<file path="src/rtl/simulate.sv">
// rtl/simulate.sv - triangle-wave LED brightness ramp driving a PWM LED output
// simulate_ramp owns the prescaler and brightness level; simulate adds the PWM stage.

module simulate_ramp #(
    parameter int CNT_MAX = 1023,
    parameter int PWM_W   = 10
) (
    input  logic             i_clk,
    input  logic             i_rst,
    input  logic [10:0]      i_speed,
    output logic [PWM_W-1:0] o_level
);

    localparam logic [10:0] CNT_TOP = 11'(CNT_MAX);

    logic [10:0] r_presc;
    logic [10:0] r_count_cur;
    logic        r_dir;
    logic        tick;

    // >= rather than == so a lowered i_speed fires at once instead of waiting for a wrap
    assign tick = (r_presc >= i_speed);

    always_ff @(posedge i_clk or posedge i_rst) begin
        if (i_rst) begin
            r_presc <= 11'd0;
        end else if (tick) begin
            r_presc <= 11'd0;
        end else begin
            r_presc <= r_presc + 11'd1;
        end
    end

    always_ff @(posedge i_clk or posedge i_rst) begin
        if (i_rst) begin
            r_count_cur <= 11'd0;
            r_dir       <= 1'b0;
        end else if (tick) begin
            if (!r_dir) begin
                // Turn around on the peak itself so the top level lasts a single step
                if (r_count_cur >= CNT_TOP) begin
                    r_dir       <= 1'b1;
                    r_count_cur <= CNT_TOP - 11'd1;
                end else begin
                    r_count_cur <= r_count_cur + 11'd1;
                end
            end else begin
                if (r_count_cur == 11'd0) begin
                    r_dir       <= 1'b0;
                    r_count_cur <= 11'd1;
                end else begin
                    r_count_cur <= r_count_cur - 11'd1;
                end
            end
        end
    end

    assign o_level = r_count_cur[PWM_W-1:0];

endmodule

module simulate #(
    parameter int CNT_MAX = 1023,
    parameter int PWM_W   = 10
) (
    input  logic        i_clk,
    input  logic        i_rst,
    input  logic [10:0] i_speed,
    output logic        o_led
);

    logic [PWM_W-1:0] level;
    logic [PWM_W-1:0] r_pwm;

    simulate_ramp #(
        .CNT_MAX(CNT_MAX),
        .PWM_W  (PWM_W)
    ) simulate_cycle (
        .i_clk  (i_clk),
        .i_rst  (i_rst),
        .i_speed(i_speed),
        .o_level(level)
    );

    always_ff @(posedge i_clk or posedge i_rst) begin
        if (i_rst) begin
            r_pwm <= '0;
            o_led <= 1'b0;
        end else begin
            r_pwm <= r_pwm + 1'b1;
            o_led <= (r_pwm < level);
        end
    end

endmodule

</file>
<file path="config.mk">
export PLATFORM = ihp-sg13g2
export DESIGN_NAME = simulate
export DESIGN_NICKNAME = d
export VERILOG_FILES = /design/src/rtl/simulate.sv
export SDC_FILE = /design/constraint.sdc
export NUM_CORES = 1
export LEC_CHECK = 0
export ABC_AREA = 1
export BUFFER_PORTS_ARGS = -buffer_cell sg13g2_buf_2
export CAP_MARGIN = 20
export CORE_ASPECT_RATIO = 0.8
export CORE_UTILIZATION = 40
export CTS_CLUSTER_DIAMETER = 80
export DETAILED_ROUTE_END_ITERATION = 8
export PLACE_DENSITY = 0.61
export SETUP_SLACK_MARGIN = 0.02
export SYNTH_ARGS = -nofsm -noshare
export SYNTH_HDL_FRONTEND = slang
export SYNTH_SLANG_ARGS = --single-unit
</file>
<file path="constraint.sdc">
create_clock -name i_clk -period 3.98 [get_ports i_clk]
set_input_delay 0.796 -clock i_clk [delete_from_list [all_inputs] [get_ports i_clk]]
set_output_delay 0.796 -clock i_clk [all_outputs]
set_load 0.05 [all_outputs]
</file>
==> results of run 1 <==
-- worst register-to-register path, delay by kind of cell (launching register included) --
kind            cells  stage delay, ps
flops               1             250
simple gates       11            1260
compound gates      1              80
-- power groups by stage --
| stage | registers, W | clock network, W | logic, W |
|---|---|---|---|
| after floorplan | 0.000568 | 0 | 0.000191 |
| after global placement | 0.000578 | 0 | 0.000229 |
| after detailed placement | 0.000578 | 0 | 0.000232 |
| after CTS | 0.000572 | 0.000179 | 0.000233 |
| after global routing | 0.000578 | 0.000194 | 0.000267 |
| final | 0.000573 | 0.000173 | 0.000234 |
-- routing by layer --
| layer | vias up | global-route usage | part of all wire |
|---|---|---|---|
| Metal1 | 1009 | - | - |
| Metal4 | 0 | 0 | 0.015 |
| Metal5 | - | 0 | 0 |
| Metal2 | 781 | 0.119 | 0.54 |
| Metal3 | 24 | 0.0816 | 0.44 |
-- path summary, 6_finish.rpt --
| kind | startpoint | cells past startpoint | slack (ps) | end |
|---|---|---|---|---|
| max | i_speed[2] | 17 | 2070 | simulate_cycle.r_presc[2]$_DFF_PP0_ |
| min | simulate_cycle.r_presc[0]$_DFF_PP0_ | 1 | 280 | simulate_cycle.r_presc[0]$_DFF_PP0_ |
| max reg2reg | simulate_cycle.r_count_cur[1]$_DFFE_PP0P_ | 12 | 2260 | simulate_cycle.r_count_cur[2]$_DFFE_PP0P_ |
| min reg2reg | simulate_cycle.r_presc[0]$_DFF_PP0_ | 1 | 280 | simulate_cycle.r_presc[0]$_DFF_PP0_ |
| max in group asynchronous | i_rst | 5 | 2320 | simulate_cycle.r_presc[3]$_DFF_PP0_ |
| min in group asynchronous | i_rst | 2 | 920 | simulate_cycle.r_count_cur[3]$_DFFE_PP0P_ |
-- state kept, by name, indices dropped and copies added (netlist names) --
signal	cells
simulate_cycle.r_count_cur	11
o_led	1
simulate_cycle.r_presc	11
r_pwm	10
simulate_cycle.r_dir	1
-- placed cells by master, fill, tap and decap left out, types with 9 or more instances in the layout --
master,netlist,layout
a22oi_1,9,9
buf_1,2,12
buf_2,1,13
buf_4,1,9
dfrbpq_1,34,34
inv_1,35,41
nand2_1,69,69
nand3_1,25,25
nor2_1,27,27
nor3_1,12,12
o21ai_1,14,14
xnor2_1,17,17
-- final cells by class --
type / count / area, um^2
multi-input combinational: 210 / 1890
inverter: 38 / 223
clock inverter: 6 / 32.7
clock buffer: 9 / 131
timing repair buffer: 25 / 205
sequential: 34 / 1670
fill: 604 / 5410
-- cells by family after synthesis --
logic type	count (synthesis)	share of synthesized area
AND/OR/NAND/NOR	159	0.333
flip-flops	34	0.426
AO/OA/AOI/OAI	32	0.0798
XOR/XNOR	19	0.0706
buffers and inverters	45	0.0905
-- metrics by stage --
step / util / setup slack [ps]
after floorplan: - / 2270
after global placement: 0.417 / 1910
after detailed placement: 0.417 / 1830
after CTS: 0.434 / 2070
after global routing: 0.434 / 1940
final: 0.434 / 2070
==> tab_implementation.tex, run 1 <==
\begin{tabular}{lr}
\hline
Metric & Value \\
\hline
\multicolumn{2}{l}{\textbf{Pwr}} \\
\quad Combinational cell fraction of total power & 0.239 \\
\quad Overall Power & between 0.0009 and 0.001 W \\
\quad Pwr per Cell Area & 236 nW/um\^{}2 \\
\quad Net switching share of the total power & 0.262 \\
\quad Maximum ir drop on the vdd rail & between 2000 and 2500 uV \\
\quad Reported net switching power & between 0.0002 and 0.0003 W \\
\quad Power Internal & 0.000723 W \\
\quad Power share of the clock group & 0.177 \\
\quad Register share of total power & 0.584 \\
\quad Leakage power of the design & approximately 350 nW \\
\multicolumn{2}{l}{\textbf{CTS}} \\
\quad Clock sinks & 34 \\
\quad Maximum buffer depth of the clock tree & 2 \\
\quad Number of gates resized after CTS & 0 \\
\quad Cell at the root of the clock tree & buf\_4 \\
\quad Max H-tree Level & 3 \\
\quad TritonCTS clock tree & done \\
\quad Clock insertion delay at the later pin of the skew report & 230 ps \\
\quad Postcts setup bufs & 0 \\
\quad Cts bufs inserted & 9 \\
\quad Clock edge transition at the registers on the reported setup and hold paths & $\sim$40 ps \\
\quad Number of buffers inserted by hold repair at cts & 0 \\
\multicolumn{2}{l}{\textbf{Logic synthesis}} \\
\quad Synth unique cells & 28 \\
\quad Most frequent cell after synthesis & nand2\_1 \\
\quad Synth Area per Inst & between 10 and 15 um\^{}2 \\
\quad Area of the mapped netlist & $\sim$3900 um\^{}2 \\
\quad Post-synthesis cell count & 289 \\
\quad Number of register bits inferred by synthesis & 34 \\
\quad Sequential fraction of the synthesis area & 0.426 \\
\quad Warning count from the yosys run & 1 \\
\quad Synthesized net count & about 300 \\
\quad Top cells by instance count after synthesis & nand2\_1, inv\_1, dfrbpq\_1 \\
\quad Main synth FF type & dfrbpq\_1 \\
\quad Top post-synthesis cells by area & dfrbpq\_1, nand2\_1, xnor2\_1 \\
\quad Largest area contributor in the synthesized netlist & dfrbpq\_1 \\
\quad Fraction of synthesized cell area taken by the top area cell type & 0.426 \\
\multicolumn{2}{l}{\textbf{Worst setup path}} \\
\quad Buf/Inv on CP & 3 \\
\quad CP startpoint kind & primary input \\
\quad CP Data Required Time & slightly above 4000 ps \\
\quad Arrival time at the worst endpoint & about 2000 ps \\
\quad Slowest library cell on the worst path & buf\_1 \\
\quad Crit Path Category & in -> reg \\
\quad Largest incremental delay on the critical path & approximately 160 ps \\
\quad Kind of cell with the highest combined delay on the critical path & simple AND/OR/NAND/NOR gates \\
\quad CP Max Fanout & 8 \\
\quad Most prevalent standard cell on the critical path & nand2\_1 \\
\quad Crit-path cells & buf\_2, nor2\_1, nor2\_1, nand2\_1, nand2\_1, nand2\_1, nand2\_1, nand2\_1, nand2\_1, nand2\_1, nand2\_1, nand2\_1, nand2\_1, nand2\_2, buf\_1, buf\_1, nor3\_1 \\
\quad Worst Setup End Kind & register \\
\multicolumn{2}{l}{\textbf{STA}} \\
\quad Remaining max-slew budget at the tightest pin & 0.891 \\
\quad Post-layout min period & 1910 ps \\
\quad Setup total negative slack & 0 ps \\
\quad Unrepaired setup endpoints after global routing & no \\
\quad Clock skew after layout & about 6.1 ps \\
\quad Slew of the pin with the lowest slew margin & approximately 270 ps \\
\quad Achievable frequency & between 0.5 and 0.6 GHz \\
\quad Fin Hold WS & approximately 280 ps \\
\quad Post-route fraction of the period consumed by the critical path & 0.479 \\
\quad Number of hold violations in the final report & 0 \\
\quad Number of max-slew violations in the final report & 0 \\
\quad Setup violation total in the final timing report & 0 \\
\quad Number of max-fanout violations in the final report & 0 \\
\multicolumn{2}{l}{\textbf{Global routing}} \\
\quad Number of antenna violations at the first check in global routing & 0 \\
\quad GR Util All Layers & 0.0491 \\
\quad Congestion Overflow GR & 0 \\
\quad Via count of the first global-routing pass & $\sim$1800 \\
\quad Wire length of the first global-routing pass & around 10 mm \\
\quad Pin count of the biggest net entering global routing & 9 \\
\multicolumn{2}{l}{\textbf{Detailed routing}} \\
\quad Detailed-route wire length & around 6.0 mm \\
\quad Amount of wire on Metal3 after detailed routing & between 2 and 3 mm \\
\quad Remaining DRCs & 0 \\
\quad Metal2 layer wirelength in the final routing & $\sim$3.3 mm \\
\quad Vias per cell & $\sim$5.6 \\
\quad Metal4 layer wire length in the routed design & 92 um \\
\quad Remaining antenna violation count & 0 \\
\quad DRC marker count from the first detailed-route iteration & 85 \\
\quad Total vias in the final route & 1814 \\
\quad Average routed wire per standard cell & about 19 um \\
\quad 1st-pass router iterations & 4 \\
\multicolumn{2}{l}{\textbf{Floorplanning}} \\
\quad Die span in x & around 150 um \\
\quad \# IOs & 14 \\
\quad Number of well-tap cells placed & 0 \\
\quad Starting density of the core & 0.409 \\
\quad Die height & roughly 120 um \\
\quad Full die area & 18000 um\^{}2 \\
\quad Core outline area & $\sim$9600 um\^{}2 \\
\quad Site row count & 23 \\
\multicolumn{2}{l}{\textbf{Placement}} \\
\quad DP HPWL & 4.56 mm \\
\quad Post-detailed-placement cell area & around 4000 um\^{}2 \\
\quad Number of cells in the design after placement & roughly 300 \\
\quad Input/output buffers & 13 \\
\quad Weighted congestion reported at the end of routability-driven placement & 0.455 \\
\multicolumn{2}{l}{\textbf{Layout}} \\
\quad Layout overhead on the synthesized area & 6.08\% \\
\quad Share of layout cells above drive strength 1 & 0.109 \\
\quad Number of standard cells in the final layout excluding fillers & between 300 and 400 \\
\quad Final net count & 331 \\
\quad Post-route design area & 4150 um\^{}2 \\
\quad Inserted Diodes & 0 \\
\multicolumn{2}{l}{\textbf{Outcome}} \\
\quad Status & complete, no violations \\
\multicolumn{2}{l}{\textbf{Job}} \\
\quad Reported max-cap violation count & 0 \\
\multicolumn{2}{l}{\textbf{Min path}} \\
\quad HP Class & reg -> reg \\
\hline
\end{tabular}
Note: power is estimated with default switching activity, not from simulation.
==> inputs of run 2 (changes only) <==
==> constraint.sdc (replaced) <==
create_clock -name i_clk -period 1.95 [get_ports i_clk]
set_input_delay 0.39 -clock i_clk [delete_from_list [all_inputs] [get_ports i_clk]]
set_output_delay 0.39 -clock i_clk [all_outputs]
set_load 0.05 [all_outputs]
==> tab_implementation.tex, run 2 (synthesis results as in run 1) <==
\begin{tabular}{lr}
\hline
Metric & Value \\
\hline
\multicolumn{2}{l}{\textbf{Outcome}} \\
\quad Status & complete, no violations \\
\multicolumn{2}{l}{\textbf{Worst setup path}} \\
\quad Worst Setup End Kind & register \\
\quad CP Data Required Time & 2060 ps (-2010 ps) \\
\quad Crit Path Category & reg -> reg \\
\quad CP startpoint kind & register \\
\quad Arrival time at the worst endpoint & 1690 ps (-300 ps) \\
\quad CP Max Fanout & 8 (unchanged) \\
\quad Launch instance of the worst register-to-register path & simulate\_cycle.r\_count\_cur[1]\$\_DFFE\_PP0P\_ \\
\quad Worst setup startpoint & simulate\_cycle.r\_count\_cur[1]\$\_DFFE\_PP0P\_ \\
\multicolumn{2}{l}{\textbf{Detailed routing}} \\
\quad Top Layer Used & Metal4 \\
\quad Detailed-route wire length & 6.28 mm (+3.9\%) \\
\quad Remaining DRCs & 0 (unchanged) \\
\quad Metal2 layer wirelength in the final routing & 3.22 mm (-1.5\%) \\
\quad Total vias in the final route & 1839 (+1.4\%) \\
\quad Metal4 layer wire length in the routed design & 49 um (-47\%) \\
\quad Amount of wire on Metal3 after detailed routing & 3.02 mm (+12\%) \\
\quad Remaining antenna violation count & 0 (unchanged) \\
\quad Average routed wire per standard cell & 19.3 um (+2.7\%) \\
\quad 1st-pass router iterations & 4 (unchanged) \\
\quad Vias per cell & 5.64 (+0.13\%) \\
\quad DRC marker count from the first detailed-route iteration & 98 (+15\%) \\
\multicolumn{2}{l}{\textbf{Layout}} \\
\quad Largest regs & simulate\_cycle.r\_count\_cur: 11 flops, simulate\_cycle.r\_presc: 11 flops, r\_pwm: 10 flops \\
\quad Final net count & 335 (+1.2\%) \\
\quad Inserted Diodes & 0 (unchanged) \\
\quad Post-layout utilization of the core & 0.437 (+0.00304) \\
\quad Layout overhead on the synthesized area & 6.82\% \\
\quad Share of layout cells above drive strength 1 & 0.107 (-0.00133) \\
\quad Post-route design area & 4170 um\^{}2 (+0.70\%) \\
\quad Fill cell count & 642 (+6.3\%) \\
\quad Most common cell after layout, fill and taps aside & nand2\_1 \\
\quad Most frequent cells in the layout & nand2\_1, inv\_1, dfrbpq\_1, nor2\_1, nand3\_1 \\
\multicolumn{2}{l}{\textbf{Floorplanning}} \\
\quad \# IOs & 14 (unchanged) \\
\quad Starting density of the core & 0.409 (unchanged) \\
\quad Full die area & 18000 um\^{}2 (unchanged) \\
\quad Site row count & 23 (unchanged) \\
\quad Core outline area & 9560 um\^{}2 (unchanged) \\
\quad Die height & 123 um (unchanged) \\
\quad Number of well-tap cells placed & 0 (unchanged) \\
\quad Die span in x & 146 um (unchanged) \\
\multicolumn{2}{l}{\textbf{STA}} \\
\quad Slew of the pin with the lowest slew margin & 287 ps (+14.4 ps) \\
\quad Fin Hold WS & 281 ps (-2.65 ps) \\
\quad Final Worst Setup Slack & 368 ps (-1710 ps) \\
\quad Setup total negative slack & 0 ps (unchanged) \\
\quad Remaining max-slew budget at the tightest pin & 0.886 (-0.00576) \\
\quad Number of max-slew violations in the final report & 0 (unchanged) \\
\quad Unrepaired setup endpoints after global routing & no \\
\quad Number of hold violations in the final report & 0 (unchanged) \\
\quad Post-layout min period & 1580 ps \\
\quad Post-route fraction of the period consumed by the critical path & 0.811 \\
\quad Setup violation total in the final timing report & 0 (unchanged) \\
\quad Achievable frequency & around 0.63 GHz \\
\quad Clock skew after layout & 5.06 ps (-1.06 ps) \\
\quad Number of max-fanout violations in the final report & 0 (unchanged) \\
\multicolumn{2}{l}{\textbf{Placement}} \\
\quad DP HPWL & 4.77 mm (+4.6\%) \\
\quad Weighted congestion reported at the end of routability-driven placement & 0.454 (about the same) \\
\quad Post-detailed-placement cell area & 4010 um\^{}2 (+0.73\%) \\
\quad Input/output buffers & 13 (unchanged) \\
\quad Setup slack at placement & 307 ps (-1520 ps) \\
\multicolumn{2}{l}{\textbf{Global routing}} \\
\quad Pin count of the biggest net entering global routing & 9 (unchanged) \\
\quad Congestion Overflow GR & 0 (unchanged) \\
\quad Via count of the first global-routing pass & 1906 (+7.7\%) \\
\quad Wire length of the first global-routing pass & 10.7 mm (+6.8\%) \\
\quad Number of antenna violations at the first check in global routing & 0 (unchanged) \\
\quad GR Util All Layers & 0.0521 (+0.00294) \\
\multicolumn{2}{l}{\textbf{CTS}} \\
\quad Number of gates resized after CTS & 0 (unchanged) \\
\quad Cell at the root of the clock tree & buf\_4 \\
\quad Number of buffers inserted by hold repair at cts & 0 (unchanged) \\
\quad Clock insertion delay at the later pin of the skew report & 230 ps (about the same) \\
\quad Clock sinks & 34 (unchanged) \\
\quad Maximum buffer depth of the clock tree & 2 (unchanged) \\
\quad Postcts setup bufs & 0 (unchanged) \\
\quad TritonCTS clock tree & done \\
\quad Cts bufs inserted & 9 (unchanged) \\
\quad Max H-tree Level & 3 (unchanged) \\
\quad Clock edge transition at the registers on the reported setup and hold paths & 40 ps (about the same) \\
\multicolumn{2}{l}{\textbf{Pwr}} \\
\quad Pwr per Cell Area & 483 nW/um\^{}2 (+100\%) \\
\quad Leakage power of the design & 344 nW (-2.3\%) \\
\quad Maximum ir drop on the vdd rail & 7970 uV (+220\%) \\
\multicolumn{2}{l}{\textbf{Min path}} \\
\quad HP Class & reg -> reg \\
\quad Origin of the worst min-delay path & simulate\_cycle.r\_presc[0]\$\_DFF\_PP0\_ \\
\multicolumn{2}{l}{\textbf{Job}} \\
\quad Reported max-cap violation count & 0 (unchanged) \\
\hline
\end{tabular}
==> run 2: changes by cell type in the layout (fill, tap and decap cells not counted) <==
cell,delta
buf_1,+4
==> run 2: final timing paths <==
| kind | to | cells past startpoint | slack, ps |
|---|---|---|---|
| max in group asynchronous | r_pwm[1]$_DFF_PP0_ | 4 | 1050 |
| min in group asynchronous | r_pwm[2]$_DFF_PP0_ | 2 | 540 |
| worst max-delay path | simulate_cycle.r_count_cur[2]$_DFFE_PP0P_ | 12 | 370 |
| worst max register to register | simulate_cycle.r_count_cur[2]$_DFFE_PP0P_ | 12 | 370 |
| worst min register to register | simulate_cycle.r_presc[0]$_DFF_PP0_ | 1 | 280 |
| worst min-delay path | simulate_cycle.r_presc[0]$_DFF_PP0_ | 1 | 280 |
==> run 2: layer usage <==
metal   track usage  vias to the layer above
Metal5            0                        -
Metal4            0                        0
Metal3       0.0922                       16
Metal2        0.119                      794
Metal1            -                     1029
==> run 2: worst max-delay path, cell delays in order, from the launching register on <==
cell and delay (ps):
dfrbpq_1 240, nand3_1 170, nor2_1 150, nand3_1 160, nor2_1 120, nand2_1 110, nor2_2 100, nand2_1 70
nand2_2 100, o21ai_1 80, nand2_1 50, nand2_1 60, nand2_1 40
==> run 2: area by class of cell <==
| cell class | instances | area (um^2) | share of cell area |
|---|---|---|---|
| Clock inverter | 6 | 32.7 | 0.00782 |
| Clock buffer | 9 | 131 | 0.0313 |
| Sequential cell | 34 | 1670 | 0.399 |
| Timing Repair Buffer | 29 | 234 | 0.0561 |
| Inverter | 38 | 223 | 0.0535 |
| Multi-Input combinational cell | 210 | 1890 | 0.452 |
==> run 2: stage by stage <==
stage                     cells  total power [W]
final                       326          0.00202
after global routing        326          0.00214
after CTS                   326          0.00203
after detailed placement    311          0.00167
after global placement      311          0.00167
after floorplan             289          0.00155
==> run 2: power breakdown <==
| part | internal, W | switching, W | total [W] |
|---|---|---|---|
| logic | 0.000211 | 0.000289 | 0.000500 |
| registers | 0.00110 | 0.0000685 | 0.00116 |
| clock network | 0.000178 | 0.000175 | 0.000353 |
| total | 0.00148 | 0.000532 | 0.00202 |
==> inputs of run 3 (changes only) <==
==> constraint.sdc (replaced) <==
create_clock -name i_clk -period 1.6 [get_ports i_clk]
set_input_delay 0.32 -clock i_clk [delete_from_list [all_inputs] [get_ports i_clk]]
set_output_delay 0.32 -clock i_clk [all_outputs]
set_load 0.05 [all_outputs]
==> tab_implementation.tex, run 3 (synthesis results as in run 1) <==
\begin{tabular}{lr}
\hline
Metric & Value \\
\hline
\multicolumn{2}{l}{\textbf{Outcome}} \\
\quad Status & complete, no violations \\
\multicolumn{2}{l}{\textbf{Worst setup path}} \\
\quad CP startpoint kind & register \\
\quad CP Data Required Time & 1710 ps (-350 ps) \\
\quad Arrival time at the worst endpoint & 1540 ps (-150 ps) \\
\quad Crit Path Category & reg -> reg \\
\quad Worst setup startpoint & simulate\_cycle.r\_count\_cur[3]\$\_DFFE\_PP0P\_ \\
\quad CP Max Fanout & 8 (unchanged) \\
\quad Launch instance of the worst register-to-register path & simulate\_cycle.r\_count\_cur[3]\$\_DFFE\_PP0P\_ \\
\quad Critical R2R Capture & simulate\_cycle.r\_count\_cur[5]\$\_DFFE\_PP0P\_ \\
\quad Worst setup slack for register-to-register paths & 170 ps (-200 ps) \\
\quad Worst Setup End Kind & register \\
\quad CP Capture Point & simulate\_cycle.r\_count\_cur[5]\$\_DFFE\_PP0P\_ \\
\quad Logic depth of the worst register-to-register path & 11 (-1) \\
\multicolumn{2}{l}{\textbf{Pwr}} \\
\quad Leakage power of the design & 345 nW (+0.41\%) \\
\quad Pwr per Cell Area & 583 nW/um\^{}2 (+21\%) \\
\quad Register share of total power & 0.573 (-0.004) \\
\quad Net switching share of the total power & 0.261 (-0.00278) \\
\quad Maximum ir drop on the vdd rail & 7190 uV (-9.8\%) \\
\quad Power Internal & 0.00184 W (+24\%) \\
\quad Combinational cell fraction of total power & 0.254 (+0.006) \\
\quad Reported net switching power & 0.000649 W (+22\%) \\
\quad Power share of the clock group & 0.173 (-0.002) \\
\multicolumn{2}{l}{\textbf{Layout}} \\
\quad Final net count & 342 (+2.1\%) \\
\quad Inserted Diodes & 0 (unchanged) \\
\quad Share of layout cells above drive strength 1 & 0.135 (+0.0278) \\
\quad Number of standard cells in the final layout excluding fillers & 333 (+2.1\%) \\
\quad Largest regs & simulate\_cycle.r\_count\_cur: 11 flops, simulate\_cycle.r\_presc: 11 flops, r\_pwm: 10 flops \\
\quad Area used by multi-input combinational logic & 1900 um\^{}2 (+0.58\%) \\
\quad Fill cell count & 615 (-4.2\%) \\
\quad Post-route design area & 4260 um\^{}2 (+2.0\%) \\
\quad Most frequent cells in the layout & nand2\_1, inv\_1, dfrbpq\_1, nand3\_1, nor2\_1 \\
\quad Most common cell after layout, fill and taps aside & nand2\_1 \\
\quad Layout overhead on the synthesized area & 9.01\% \\
\quad Register Area & 1670 um\^{}2 (+0.22\%) \\
\multicolumn{2}{l}{\textbf{Placement}} \\
\quad Number of cells in the design after placement & 318 (+2.3\%) \\
\quad Post-detailed-placement cell area & 4080 um\^{}2 (+1.8\%) \\
\quad DP HPWL & 4.80 mm (+0.70\%) \\
\quad Weighted congestion reported at the end of routability-driven placement & 0.455 (about the same) \\
\quad Input/output buffers & 13 (unchanged) \\
\multicolumn{2}{l}{\textbf{STA}} \\
\quad Post-route fraction of the period consumed by the critical path & 0.897 (+0.0854) \\
\quad Post-layout min period & 1430 ps (-147 ps) \\
\quad Achievable frequency & 0.697 GHz (+10\%) \\
\quad Clock skew after layout & 5.48 ps (+0.423 ps) \\
\quad Slew of the pin with the lowest slew margin & 282 ps (-4.83 ps) \\
\quad Setup violation total in the final timing report & 0 (unchanged) \\
\quad Remaining max-slew budget at the tightest pin & 0.888 (+0.00193) \\
\quad Unrepaired setup endpoints after global routing & yes \\
\quad Fin Hold WS & 283 ps (+1.69 ps) \\
\quad Number of hold violations in the final report & 0 (unchanged) \\
\quad Setup total negative slack & 0 ps (unchanged) \\
\quad Number of max-slew violations in the final report & 0 (unchanged) \\
\quad Number of max-fanout violations in the final report & 0 (unchanged) \\
\multicolumn{2}{l}{\textbf{Global routing}} \\
\quad Wire length of the first global-routing pass & 10.8 mm (+1.6\%) \\
\quad Pin count of the biggest net entering global routing & 9 (unchanged) \\
\quad Number of antenna violations at the first check in global routing & 0 (unchanged) \\
\quad GR Util All Layers & 0.0520 (-0.0000555) \\
\quad Congestion Overflow GR & 0 (unchanged) \\
\quad Via count of the first global-routing pass & 1970 (+3.4\%) \\
\multicolumn{2}{l}{\textbf{CTS}} \\
\quad TritonCTS clock tree & done \\
\quad Cts bufs inserted & 9 (unchanged) \\
\quad Maximum buffer depth of the clock tree & 2 (unchanged) \\
\quad Clock sinks & 34 (unchanged) \\
\quad Max H-tree Level & 3 (unchanged) \\
\quad Cell at the root of the clock tree & buf\_4 \\
\quad Clock edge transition at the registers on the reported setup and hold paths & 40 ps (about the same) \\
\quad Clock insertion delay at the later pin of the skew report & 220 ps (about the same) \\
\multicolumn{2}{l}{\textbf{Job}} \\
\quad Reported max-cap violation count & 0 (unchanged) \\
\multicolumn{2}{l}{\textbf{Floorplanning}} \\
\quad Full die area & 18000 um\^{}2 (unchanged) \\
\quad Die height & 123 um (unchanged) \\
\quad Number of well-tap cells placed & 0 (unchanged) \\
\quad Die span in x & 146 um (unchanged) \\
\quad \# IOs & 14 (unchanged) \\
\quad Starting density of the core & 0.409 (unchanged) \\
\quad Site row count & 23 (unchanged) \\
\quad Core outline area & 9560 um\^{}2 (unchanged) \\
\multicolumn{2}{l}{\textbf{Detailed routing}} \\
\quad Total vias in the final route & 1872 (+1.8\%) \\
\quad Amount of wire on Metal3 after detailed routing & 2.88 mm (-4.4\%) \\
\quad 1st-pass router iterations & 4 (unchanged) \\
\quad Vias per cell & 5.62 (-0.35\%) \\
\quad DRC marker count from the first detailed-route iteration & 96 (-2.0\%) \\
\quad Remaining DRCs & 0 (unchanged) \\
\quad Detailed-route wire length & 6.28 mm (about the same) \\
\quad Metal2 layer wirelength in the final routing & 3.31 mm (+2.8\%) \\
\quad Remaining antenna violation count & 0 (unchanged) \\
\quad Average routed wire per standard cell & 18.9 um (-2.2\%) \\
\quad Metal4 layer wire length in the routed design & 85 um (+73\%) \\
\multicolumn{2}{l}{\textbf{Min path}} \\
\quad HP Class & reg -> reg \\
\hline
\end{tabular}
-- run 3: cell count changes in the layout (fill, tap and decap cells not counted), sizes merged --
cell	previous run	this run
buf	38	45
-- run 3: final cells by class --
| type | instances | share of cell area |
|---|---|---|
| Clock inverter | 6 | 0.00767 |
| Timing Repair Buffer | 36 | 0.0716 |
| Sequential cell | 34 | 0.392 |
| Inverter | 38 | 0.0524 |
| Multi-Input combinational cell | 210 | 0.446 |
| Clock buffer | 9 | 0.0307 |
-- run 3: power by group through the flow --
| stage | combinational [W] | clock [W] | sequential, W |
|---|---|---|---|
| 6_report | 0.000630 | 0.000430 | 0.00143 |
| 5_1_grt | 0.000731 | 0.000484 | 0.00144 |
| 4_1_cts | 0.000630 | 0.000444 | 0.00142 |
| 3_5_place_dp | 0.000628 | 0 | 0.00144 |
| 3_3_place_gp | 0.000621 | 0 | 0.00143 |
| 2_1_floorplan | 0.000474 | 0 | 0.00141 |
-- run 3: worst min path at each step --
stage / from / to / slack [ps] / cells past startpoint
after detailed placement: r_pwm[5]$_DFF_PP0_ / r_pwm[5]$_DFF_PP0_ / 270 / 1
after global routing: r_pwm[5]$_DFF_PP0_ / r_pwm[5]$_DFF_PP0_ / 290 / 1
after global placement: r_pwm[5]$_DFF_PP0_ / r_pwm[5]$_DFF_PP0_ / 270 / 1
after floorplan: simulate_cycle.r_presc[0]$_DFF_PP0_ / simulate_cycle.r_presc[0]$_DFF_PP0_ / 260 / 1
final: r_pwm[2]$_DFF_PP0_ / r_pwm[2]$_DFF_PP0_ / 280 / 1
after CTS: r_pwm[5]$_DFF_PP0_ / r_pwm[5]$_DFF_PP0_ / 280 / 1
-- run 3: worst max-delay path: stages (launching register included) --
cell and delay (ps):
dfrbpq_1 210, inv_1 120, nand4_1 200, nor3_2 130
nand3_1 190, nor2_2 100, nand2_2 70, buf_4 100
nand3_1 40, nand2_1 60, nand2_1 40, nand2_1 50
-- run 3: metrics by stage --
stage,setup WS [ps],utilization,power (W)
after detailed placement,135,0.427,0.00206
final,165,0.446,0.00249
after global placement,153,0.427,0.00205
after floorplan,264,-,0.00189
after CTS,140,0.444,0.00250
after global routing,17.6,0.446,0.00266
-- run 3: routing by layer --
metal / share of wire / global-route usage / up-vias
Metal1: - / - / 1034
Metal2: 0.53 / 0.126 / 811
Metal3: 0.46 / 0.0868 / 27
Metal4: 0.014 / 0 / 0
Metal5: 0 / 0 / -
-- run 3: repair_timing --
action / 4_1_cts / 5_1_grt
setup buffers: 0 / 0
gates resized for setup: 0 / 5
hold buffers: 0 / 0
setup endpoints to repair: 0 / 9
